[src/rtl/cdr_lock_detect_if.sv]
// Signal bundle between the CDR lock detector and its loop supervisor.
// The CDR_LD_STATS_EN macro adds the relock/unlock event counters.
`timescale 1ns/1ps

interface cdr_lock_detect_if #(
    parameter int CNT_W = 7
) ();
    logic             up;
    logic             down;
    logic             locked;
    logic             lock_lost;
    logic [1:0]       freq_hint;
    logic [CNT_W-1:0] activity;
`ifdef CDR_LD_STATS_EN
    logic [15:0]      relock_cnt;
    logic [15:0]      unlock_cnt;
`endif

    modport master (
        output up, down,
        input  locked, lock_lost, freq_hint, activity
`ifdef CDR_LD_STATS_EN
        , input relock_cnt, unlock_cnt
`endif
    );

    modport slave (
        input  up, down,
        output locked, lock_lost, freq_hint, activity
`ifdef CDR_LD_STATS_EN
        , output relock_cnt, unlock_cnt
`endif
    );
endinterface

[src/rtl/cdr_lock_detect.sv]
// CDR digital lock detector: synchronised PFD up/down activity per window drives an ACQ/CHECK/LOCKED FSM.
// Optional feature macro: CDR_LD_STATS_EN (adds saturating relock/unlock event counters).
`timescale 1ns/1ps

//  state     | meaning
//  ST_ACQ    | acquiring; waiting for the first quiet window
//  ST_CHECK  | counting consecutive quiet windows in r_qcnt
//  ST_LOCKED | locked; drops back to ST_ACQ only above UNLOCK_THR
module cdr_lock_detect #(
    parameter int WIN_LEN     = 64,
    parameter int CNT_W       = 7,
    parameter int LOCK_THR    = 4,
    parameter int UNLOCK_THR  = 16,
    parameter int LOCK_WINS   = 4,
    parameter int SYNC_STAGES = 2
) (
    input  logic              i_refclk,
    input  logic              i_rst,
    cdr_lock_detect_if.slave  bus
);
    localparam int QW = (LOCK_WINS < 2) ? 1 : $clog2(LOCK_WINS + 1);

    localparam logic [CNT_W-1:0] LP_WIN_LAST   = CNT_W'(WIN_LEN - 1);
    localparam logic [CNT_W-1:0] LP_LOCK_THR   = CNT_W'(LOCK_THR);
    localparam logic [CNT_W-1:0] LP_UNLOCK_THR = CNT_W'(UNLOCK_THR);
    localparam logic [QW-1:0]    LP_QMAX       = QW'(LOCK_WINS);

    typedef enum logic [1:0] {
        ST_ACQ    = 2'd0,
        ST_CHECK  = 2'd1,
        ST_LOCKED = 2'd2
    } state_t;

    logic [SYNC_STAGES-1:0] r_up_sync;
    logic [SYNC_STAGES-1:0] r_dn_sync;
    logic [CNT_W-1:0]       r_win;
    logic [CNT_W-1:0]       r_act_acc;
    logic [CNT_W-1:0]       r_up_acc;
    logic [CNT_W-1:0]       r_dn_acc;
    logic [CNT_W-1:0]       r_activity;
    logic [1:0]             r_freq_hint;
    logic                   r_lock_lost;
    state_t                 r_state;
    logic [QW-1:0]          r_qcnt;

    logic                   w_up_s;
    logic                   w_dn_s;
    logic                   w_eow;
    logic [CNT_W-1:0]       w_act_next;
    logic [CNT_W-1:0]       w_up_next;
    logic [CNT_W-1:0]       w_dn_next;
    logic                   w_quiet;
    logic [QW-1:0]          w_qinc;
    state_t                 w_state_next;
    logic [QW-1:0]          w_qcnt_next;
    logic                   w_lose;

    always_ff @(posedge i_refclk or posedge i_rst) begin
        if (i_rst) begin
            r_up_sync <= '0;
            r_dn_sync <= '0;
        end else begin
            r_up_sync <= {r_up_sync[SYNC_STAGES-2:0], bus.up};
            r_dn_sync <= {r_dn_sync[SYNC_STAGES-2:0], bus.down};
        end
    end

    assign w_up_s = r_up_sync[SYNC_STAGES-1];
    assign w_dn_s = r_dn_sync[SYNC_STAGES-1];
    assign w_eow  = (r_win == LP_WIN_LAST);

    // The end-of-window evaluation must include the sample taken in that same cycle.
    assign w_act_next = r_act_acc + {{(CNT_W-1){1'b0}}, (w_up_s | w_dn_s)};
    assign w_up_next  = r_up_acc  + {{(CNT_W-1){1'b0}}, w_up_s};
    assign w_dn_next  = r_dn_acc  + {{(CNT_W-1){1'b0}}, w_dn_s};
    assign w_quiet    = (w_act_next <= LP_LOCK_THR);
    assign w_qinc     = r_qcnt + QW'(1);

    always_ff @(posedge i_refclk or posedge i_rst) begin
        if (i_rst) begin
            r_win       <= '0;
            r_act_acc   <= '0;
            r_up_acc    <= '0;
            r_dn_acc    <= '0;
            r_activity  <= '0;
            r_freq_hint <= 2'b00;
        end else if (w_eow) begin
            r_win       <= '0;
            r_act_acc   <= '0;
            r_up_acc    <= '0;
            r_dn_acc    <= '0;
            r_activity  <= w_act_next;
            if (w_up_next > w_dn_next) begin
                r_freq_hint <= 2'b01;
            end else if (w_dn_next > w_up_next) begin
                r_freq_hint <= 2'b10;
            end else begin
                r_freq_hint <= 2'b00;
            end
        end else begin
            r_win     <= r_win + CNT_W'(1);
            r_act_acc <= w_act_next;
            r_up_acc  <= w_up_next;
            r_dn_acc  <= w_dn_next;
        end
    end

    always_ff @(posedge i_refclk or posedge i_rst) begin
        if (i_rst) begin
            r_state     <= ST_ACQ;
            r_qcnt      <= '0;
            r_lock_lost <= 1'b0;
        end else begin
            r_state     <= w_state_next;
            r_qcnt      <= w_qcnt_next;
            r_lock_lost <= w_lose;
        end
    end

    always_comb begin
        w_state_next = r_state;
        w_qcnt_next  = r_qcnt;
        w_lose       = 1'b0;
        if (w_eow) begin
            case (r_state)
                ST_ACQ: begin
                    if (w_quiet) begin
                        w_qcnt_next  = QW'(1);
                        w_state_next = (LOCK_WINS == 1) ? ST_LOCKED : ST_CHECK;
                    end
                end
                ST_CHECK: begin
                    if (w_quiet) begin
                        w_qcnt_next = w_qinc;
                        if (w_qinc >= LP_QMAX) begin
                            w_state_next = ST_LOCKED;
                        end
                    end else begin
                        w_qcnt_next  = '0;
                        w_state_next = ST_ACQ;
                    end
                end
                ST_LOCKED: begin
                    // Activity between the two thresholds is tolerated while locked.
                    if (w_act_next > LP_UNLOCK_THR) begin
                        w_qcnt_next  = '0;
                        w_state_next = ST_ACQ;
                        w_lose       = 1'b1;
                    end
                end
                default: begin
                    w_qcnt_next  = '0;
                    w_state_next = ST_ACQ;
                end
            endcase
        end
    end

    assign bus.locked    = (r_state == ST_LOCKED);
    assign bus.lock_lost = r_lock_lost;
    assign bus.freq_hint = r_freq_hint;
    assign bus.activity  = r_activity;

`ifdef CDR_LD_STATS_EN
    logic [15:0] r_relock_cnt;
    logic [15:0] r_unlock_cnt;
    logic        w_enter_lock;

    assign w_enter_lock = (w_state_next == ST_LOCKED) && (r_state != ST_LOCKED);

    always_ff @(posedge i_refclk or posedge i_rst) begin
        if (i_rst) begin
            r_relock_cnt <= '0;
            r_unlock_cnt <= '0;
        end else begin
            if (w_enter_lock && (r_relock_cnt != 16'hFFFF)) begin
                r_relock_cnt <= r_relock_cnt + 16'd1;
            end
            if (w_lose && (r_unlock_cnt != 16'hFFFF)) begin
                r_unlock_cnt <= r_unlock_cnt + 16'd1;
            end
        end
    end

    assign bus.relock_cnt = r_relock_cnt;
    assign bus.unlock_cnt = r_unlock_cnt;
`endif

endmodule

[src/flat_wrapper.sv]
// flat-port wrapper written by rule: the top's interface ports become plain ports
module cdr_lock_detect_flat 
#(
    parameter int WIN_LEN     = 64,
    parameter int CNT_W       = 7,
    parameter int LOCK_THR    = 4,
    parameter int UNLOCK_THR  = 16,
    parameter int LOCK_WINS   = 4,
    parameter int SYNC_STAGES = 2
)
  (i_refclk, i_rst, bus_up, bus_down, bus_locked, bus_lock_lost, bus_freq_hint, bus_activity);
  cdr_lock_detect_if #(.CNT_W(CNT_W)) bus_i ();
  input  logic i_refclk;
  input  logic i_rst;
  input wire logic [$bits(bus_i.up)-1:0] bus_up;
  input wire logic [$bits(bus_i.down)-1:0] bus_down;
  output wire logic [$bits(bus_i.locked)-1:0] bus_locked;
  output wire logic [$bits(bus_i.lock_lost)-1:0] bus_lock_lost;
  output wire logic [$bits(bus_i.freq_hint)-1:0] bus_freq_hint;
  output wire logic [$bits(bus_i.activity)-1:0] bus_activity;
  assign bus_i.up = bus_up;
  assign bus_i.down = bus_down;
  assign bus_locked = bus_i.locked;
  assign bus_lock_lost = bus_i.lock_lost;
  assign bus_freq_hint = bus_i.freq_hint;
  assign bus_activity = bus_i.activity;
  cdr_lock_detect #(.WIN_LEN(WIN_LEN), .CNT_W(CNT_W), .LOCK_THR(LOCK_THR), .UNLOCK_THR(UNLOCK_THR), .LOCK_WINS(LOCK_WINS), .SYNC_STAGES(SYNC_STAGES)) u_core (.i_refclk(i_refclk), .i_rst(i_rst), .bus(bus_i));
endmodule
[config.mk]
export PLATFORM = asap7
export DESIGN_NAME = cdr_lock_detect_flat
export DESIGN_NICKNAME = d
export VERILOG_FILES = /design/src/rtl/cdr_lock_detect_if.sv /design/src/rtl/cdr_lock_detect.sv /design/src/flat_wrapper.sv
export SDC_FILE = /design/constraint.sdc
export NUM_CORES = 1
export LEC_CHECK = 0
export BUFFER_PORTS_ARGS = -buffer_cell BUFx2_ASAP7_75t_R
export CAP_MARGIN = 0
export CORE_MARGIN = 2
export CORE_UTILIZATION = 35
export CORNER = TC
export CTS_CLUSTER_SIZE = 28
export DETAILED_ROUTE_END_ITERATION = 10
export PLACE_DENSITY = 0.62
export SYNTH_ARGS = -nofsm -noshare
export SYNTH_HDL_FRONTEND = slang
export SYNTH_SLANG_ARGS = --single-unit
[constraint.sdc]
# times in ps, capacitances in fF
create_clock -name i_refclk -period 334 [get_ports i_refclk]
set_input_delay 66.8 -clock i_refclk [delete_from_list [all_inputs] [get_ports i_refclk]]
set_output_delay 66.8 -clock i_refclk [all_outputs]
set_load 1 [all_outputs]
# Word-level counts from Yosys, hierarchy flattened
# Cells that the tools add are included.
dict set report classes {
  n_addsub 5
  n_lt_le_gt_ge 5
  eq_ne 6
  mux 18
  bitwise 1
  reduce_logical 3
}
# cell count
set op_table {}
lappend op_table {{$mux W7} 4}
lappend op_table {{$add A7 B1 Y7} 3}
lappend op_table {{$gt A7 B7 Y1} 2}
lappend op_table {{$mux W2} 6}
lappend op_table {{$mux W3} 3}
lappend op_table {{$pmux W3 S3} 1}
lappend op_table {{$add A7 B1 Y7 const B} 1}
lappend op_table {{$eq A7 B6 Y1 const B} 1}
lappend op_table {{$gt A7 B5 Y1 const B} 1}
lappend op_table {{$le A7 B3 Y1 const B} 1}
lappend op_table {{$pmux W2 S3} 1}
lappend op_table {{$ne A2 B1 Y1 const B} 2}
lappend op_table {{$reduce_and A4 Y1} 1}
lappend op_table {{$add A3 B1 Y3 const B} 1}
lappend op_table {{$ge A3 B3 Y1 const B} 1}
lappend op_table {{$mux W1} 3}
lappend op_table {{$ne A3 B3 Y1 const B} 1}
lappend op_table {{$reduce_and A3 Y1} 1}
lappend op_table {{$eq A2 B1 Y1 const B} 1}
lappend op_table {{$eq A2 B2 Y1 const B} 1}
lappend op_table {{$logic_not A2 Y1} 1}
lappend op_table {{$or A1 B1 Y1} 1}
dict set report totals {
  regBits 47
  input_bits 4
  out_inout_bits 11
  word_cells 49
}

# Longest topological paths before layout
dict set report depth {
  word_depth 6
  ltp_mapped 8
  depth_no_buf 6
}

# Least setup slack after synthesis
# Ideal clock, no wire load.
dict set report synth_timing {
  path_kind {flip-flop to flip-flop}
  start {reg u_core.r_dn_acc[1]}
  end {reg u_core.r_freq_hint[0] (netlist: u_core.bus.freq_hint[0])}
  setup_ps 7.8
  arrival_ps 316.5
  required_ps 326.2
  setup_slack_ps 9.7
  path_stages_with_launch 8
  n_path_buf 1
  synth_period_minus_slack_ps 324.3
  path_cell_list {DFFASRHQNx1 OR5x1 OR2x2 BUFx6f OR3x1 OA211x2 OR4x1 AO31x2}
}
dict set report synth_via {
  elab_chain_len 3
}
# item line_no
set synth_rtl {}
lappend synth_rtl {{start: declaration} cdr_lock_detect.sv:39} ;# logic [CNT_W-1:0] r_dn_acc;
lappend synth_rtl {{start signal: assignment} cdr_lock_detect.sv:104} ;# r_dn_acc <= w_dn_next;
lappend synth_rtl {{$add A7 B1 Y7} cdr_lock_detect.sv:75} ;# assign w_dn_next = r_dn_acc + {{(CNT_W-1){1'b0}}, w_dn_s};
lappend synth_rtl {{$gt A7 B7 Y1} cdr_lock_detect.sv:93} ;# if (w_up_next > w_dn_next) begin
lappend synth_rtl {{$mux W2} cdr_lock_detect.sv:93}
lappend synth_rtl {{end signal: assignment} cdr_lock_detect.sv:94} ;# r_freq_hint <= 2'b01;
lappend synth_rtl {{end signal: assignment} cdr_lock_detect.sv:96} ;# r_freq_hint <= 2'b10;
lappend synth_rtl {{end signal: assignment} cdr_lock_detect.sv:98} ;# r_freq_hint <= 2'b00;
lappend synth_rtl {{end: declaration} cdr_lock_detect.sv:41} ;# logic [1:0] r_freq_hint;
# No other way between the ends.
# A chain may end at the register's enable or synchronous reset.

# Worst setup path in the final report
dict set report layout_timing {
  start {reg u_core.r_dn_sync[1]}
  end {reg u_core.r_qcnt[1]}
}
dict set report layout_via {
  elab_chain_len 5
  elab_cells_between_ends 9
  cone_classes {add/sub (1); order compare (2); eq/ne (2); mux (2); bitwise (1); reduce/logical (1)}
}
# item line_no
set layout_rtl {}
lappend layout_rtl {{start: declaration} cdr_lock_detect.sv:35} ;# logic [SYNC_STAGES-1:0] r_dn_sync;
lappend layout_rtl {{start signal: assignment} cdr_lock_detect.sv:64} ;# r_dn_sync <= {r_dn_sync[SYNC_STAGES-2:0], bus.down};
lappend layout_rtl {{$or A1 B1 Y1 *} cdr_lock_detect.sv:73} ;# assign w_act_next = r_act_acc + {{(CNT_W-1){1'b0}}, (w_up_s | w_dn_s)};
lappend layout_rtl {{$add A7 B1 Y7 *} cdr_lock_detect.sv:73}
lappend layout_rtl {{$le A7 B3 Y1 / $gt A7 B5 Y1 (equally long branches)} {cdr_lock_detect.sv:76, cdr_lock_detect.sv:145}}
lappend layout_rtl {{$mux W3 / $ne A2 B1 Y1 (equally long branches)} n/a}
lappend layout_rtl {{$pmux W3 S3 / $reduce_and A3 Y1 (equally long branches)} n/a}
lappend layout_rtl {{end signal: assignment} cdr_lock_detect.sv:115} ;# r_qcnt <= w_qcnt_next;
lappend layout_rtl {{end: declaration} cdr_lock_detect.sv:44} ;# logic [QW-1:0] r_qcnt;
# Mark *: on every way between the ends. The rest lies on a longest branch, timed or not.

==> impl_metrics.ini <==
[critical_path]
crit_path_end_kind = flop
r2r_end = u_core.r_qcnt[1]$_DFFE_PP0P_
path_max_fanout = 9
reg2regPathDepth = 7
r2r-start = u_core.r_dn_sync[1]$_DFF_PP0_
start_kind = flop
critPathArrivalTime_ps = 364
path_class = flop to flop
required_ps = 377
rrSetupSlack_ps = 13

[route]
wl_um = 677
routed_via_density = 6.25
wl_per_cell_um = 1.61
dr_total_vias = 2631
first_iter_violations = 71
drtAntennaViolNets = 0
drc_errors = 0
first_pass_iters = 2

[cts]
clkTransAtPathRegs_ps = 30
cts_tree = built
cts_buffers = 5
cts-root-buf = BUFx4
cts_resized = 0
clockBufferDepth = 2
htreeDepth = 2
cts_hold_buf = 0
postCtsSetupBuffers = 0
worstSkewPairLatency_ps = 60
cts.sinks = 47

[die]
die_h_um = 14.8
start_util_pct = 36.2
die_w_um = 14.8
num_rows = 39
io_pins = 15
die-area_um2 = 219
core_um2 = 113

[logic_synthesis]
yosys-top-cells-area = DFFASRHQNx1 44%, XNOR2x2 6.3%, AND2x2 6.0%
ys_seq_area_share_pct = 43.8
yosysTopAreaCell = DFFASRHQNx1
synth_area_um2 = 40.7
yosysWarnings = 1
synthCells = 269
syn_avg_cell_area_um2 = 0.151
synthDistinctLibCells = 36
synth_top_area_share_pct = 43.8
ys_ff_latch = 47

[timing]
fmax_ghz = 3.12
rsz0062_at_grt = no
period_minus_slack_ps = 321
finalHoldViolCount = 0
post-route-period-util_pct = 96.0
slew_headroom_pct = 35.3
setup-violations-final = 0
timing.setup.tns_ps = 0
tightest_slew_ps = 207
maxSlewViolCount = 0
skew_ps = 4.54

[worst_hold_path]
hold_path_depth = 1
min_path_type = input pin to flop
hold_end = u_core.r_up_sync[0]$_DFF_PP0_
hp-start = bus_up

[grt]
grt_max_degree = 48
grt_pass1_vias = 2440
gr-usage-all-layers_pct = 3.88
gr-total-overflow = 0
grt_pass1_wl_um = 1130

[finish]
fin_util_pct = 42.1
num_antenna_cells = 0
area_growth_pct = 16.4
final_cell_mix = 47 x DFFASRHQNx1, 47 x TIEHIx1, 28 x AND2x2
num-fill-cells = 567
finalNetCount = 346
drive_above_1_share_pct = 35.6

[power_and_ir_drop]
irDropWorstVdd_mv = 5.60
total_leakage_power_uw = 0.0331
power_density_mw_per_mm2 = 15700

[place]
dp_hpwl_um = 500
routabilityCongestion = 0.539
portBuffers = 14

[outcome]
status = completed

[run]
maxCapViolCount = 0
## synth_stat cells
library cell / instances
DFFASRHQNx1: 47
AND2x2: 28
INVx1: 25
NOR2x1: 16
XNOR2x2: 16
AO21x1: 15
OR3x1: 12
XOR2x2: 12
AND3x1: 11
NAND2x1: 10
BUFx2: 9
OAI21x1: 8
OA21x2: 7
OA211x2: 6
OR4x1: 6
OR2x2: 5
AND4x1: 4
AOI211x1: 3
AOI21x1: 3
NOR3x1: 3
OR5x1: 3
AND5x1: 2
AO221x1: 2
AO22x1: 2
AO31x2: 2
BUFx6f: 2
AO211x2: 1
AOI221x1: 1
BUFx3: 1
MAJx2: 1
NAND3x1: 1
NOR2x2: 1
OA221x2: 1
OA22x2: 1
TIEHIx1: 1
XNOR2x1: 1
## metal layers
layer	wire length (um)	vias up	GRT usage (%)	share of wire (%)
M7	0	-	0	0
M4	40	13	1.44	5.9
M2	293	1530	8.94	43
M5	13	0	0.767	1.9
M6	0	0	0	0
M3	329	85	7.70	49
M1	-	1003	-	-
## cell families (layout without fill, tap and decap cells)
family                     count (synthesis)  in the layout  synth area share (%)
buffers and inverters                     37             65                  5.23
DFF                                       47             47                  43.8
and+or+nand+nor                          102            102                  23.5
adders and majority gates                  1              1                 0.322
AOI/OAI and AO/OA                         52             52                  15.6
xor gates and xnor gates                  29             29                  11.5
other                                      1             47                 0.107
## worst max-delay path: stages, from the launching register on
cell	delay [ps]
DFFASRHQNx1	84
BUFx3	41
AOI211x1	21
AND5x1	47
OA21x2	30
AND3x1	33
AND3x1	27
AO221x1	20
## registers in the layout, summed over array words and instances, names as in the netlist
| name | count |
|---|---|
| u_core.bus.activity | 7 |
| u_core.r_dn_sync | 2 |
| u_core.r_qcnt | 3 |
| u_core.r_up_acc | 7 |
| u_core.r_dn_acc | 7 |
| u_core.r_act_acc | 7 |
| u_core.r_state | 2 |
| u_core.r_win | 7 |
| u_core.bus.freq_hint | 2 |
| u_core.r_up_sync | 2 |
| u_core.bus.lock_lost | 1 |
## through the flow
stage | power, uW | worst slack [ps] | cells | hold WS, ps | area [um2]
6_report | 746 | 13.3 | 421 | 2.79 | 47.4
5_1_grt | 778 | 6.80 | 421 | 0.194 | 47.4
4_1_cts | 750 | 15.6 | 421 | 2.52 | 47.4
3_5_place_dp | 656 | 19.8 | 413 | 47.0 | 46.6
3_3_place_gp | 653 | 26.1 | 413 | 47.0 | 46.6
2_1_floorplan | 610 | 9.74 | 315 | 46.6 | 42.7
## how the worst max path moves through the flow
stage	start	end	slack [ps]	cells past startpoint
final	u_core.r_dn_sync[1]$_DFF_PP0_	u_core.r_qcnt[1]$_DFFE_PP0P_	13	7
after global routing	u_core.r_dn_sync[1]$_DFF_PP0_	u_core.r_qcnt[1]$_DFFE_PP0P_	7	7
after CTS	u_core.r_dn_sync[1]$_DFF_PP0_	u_core.r_qcnt[1]$_DFFE_PP0P_	16	7
after detailed placement	u_core.r_dn_sync[1]$_DFF_PP0_	u_core.r_qcnt[1]$_DFFE_PP0P_	20	7
after global placement	u_core.r_dn_sync[1]$_DFF_PP0_	u_core.r_qcnt[1]$_DFFE_PP0P_	26	7
after floorplan	u_core.r_dn_acc[1]$_DFF_PP0_	u_core.bus.freq_hint[0]$_DFFE_PP0P_	10	7
## power breakdown
part	switching (uW)	internal (uW)
Combinational	188	231
Sequential	48.1	186
Clock	60.9	32.7
Total	297	450
## layout make-up
cell class,instances,area [um2],share of cell area [%]
multi-input cells,184,20.7,43.8
inverters,25,1.11,2.34
clock inverters,3,0.292,0.615
repair buffers,32,2.60,5.48
well taps,78,2.27,4.80
clock buffers,5,0.510,1.08
tie cells,47,2.06,4.34
flip-flops and latches,47,17.8,37.6
Note: power is estimated with default switching activity, not from simulation.
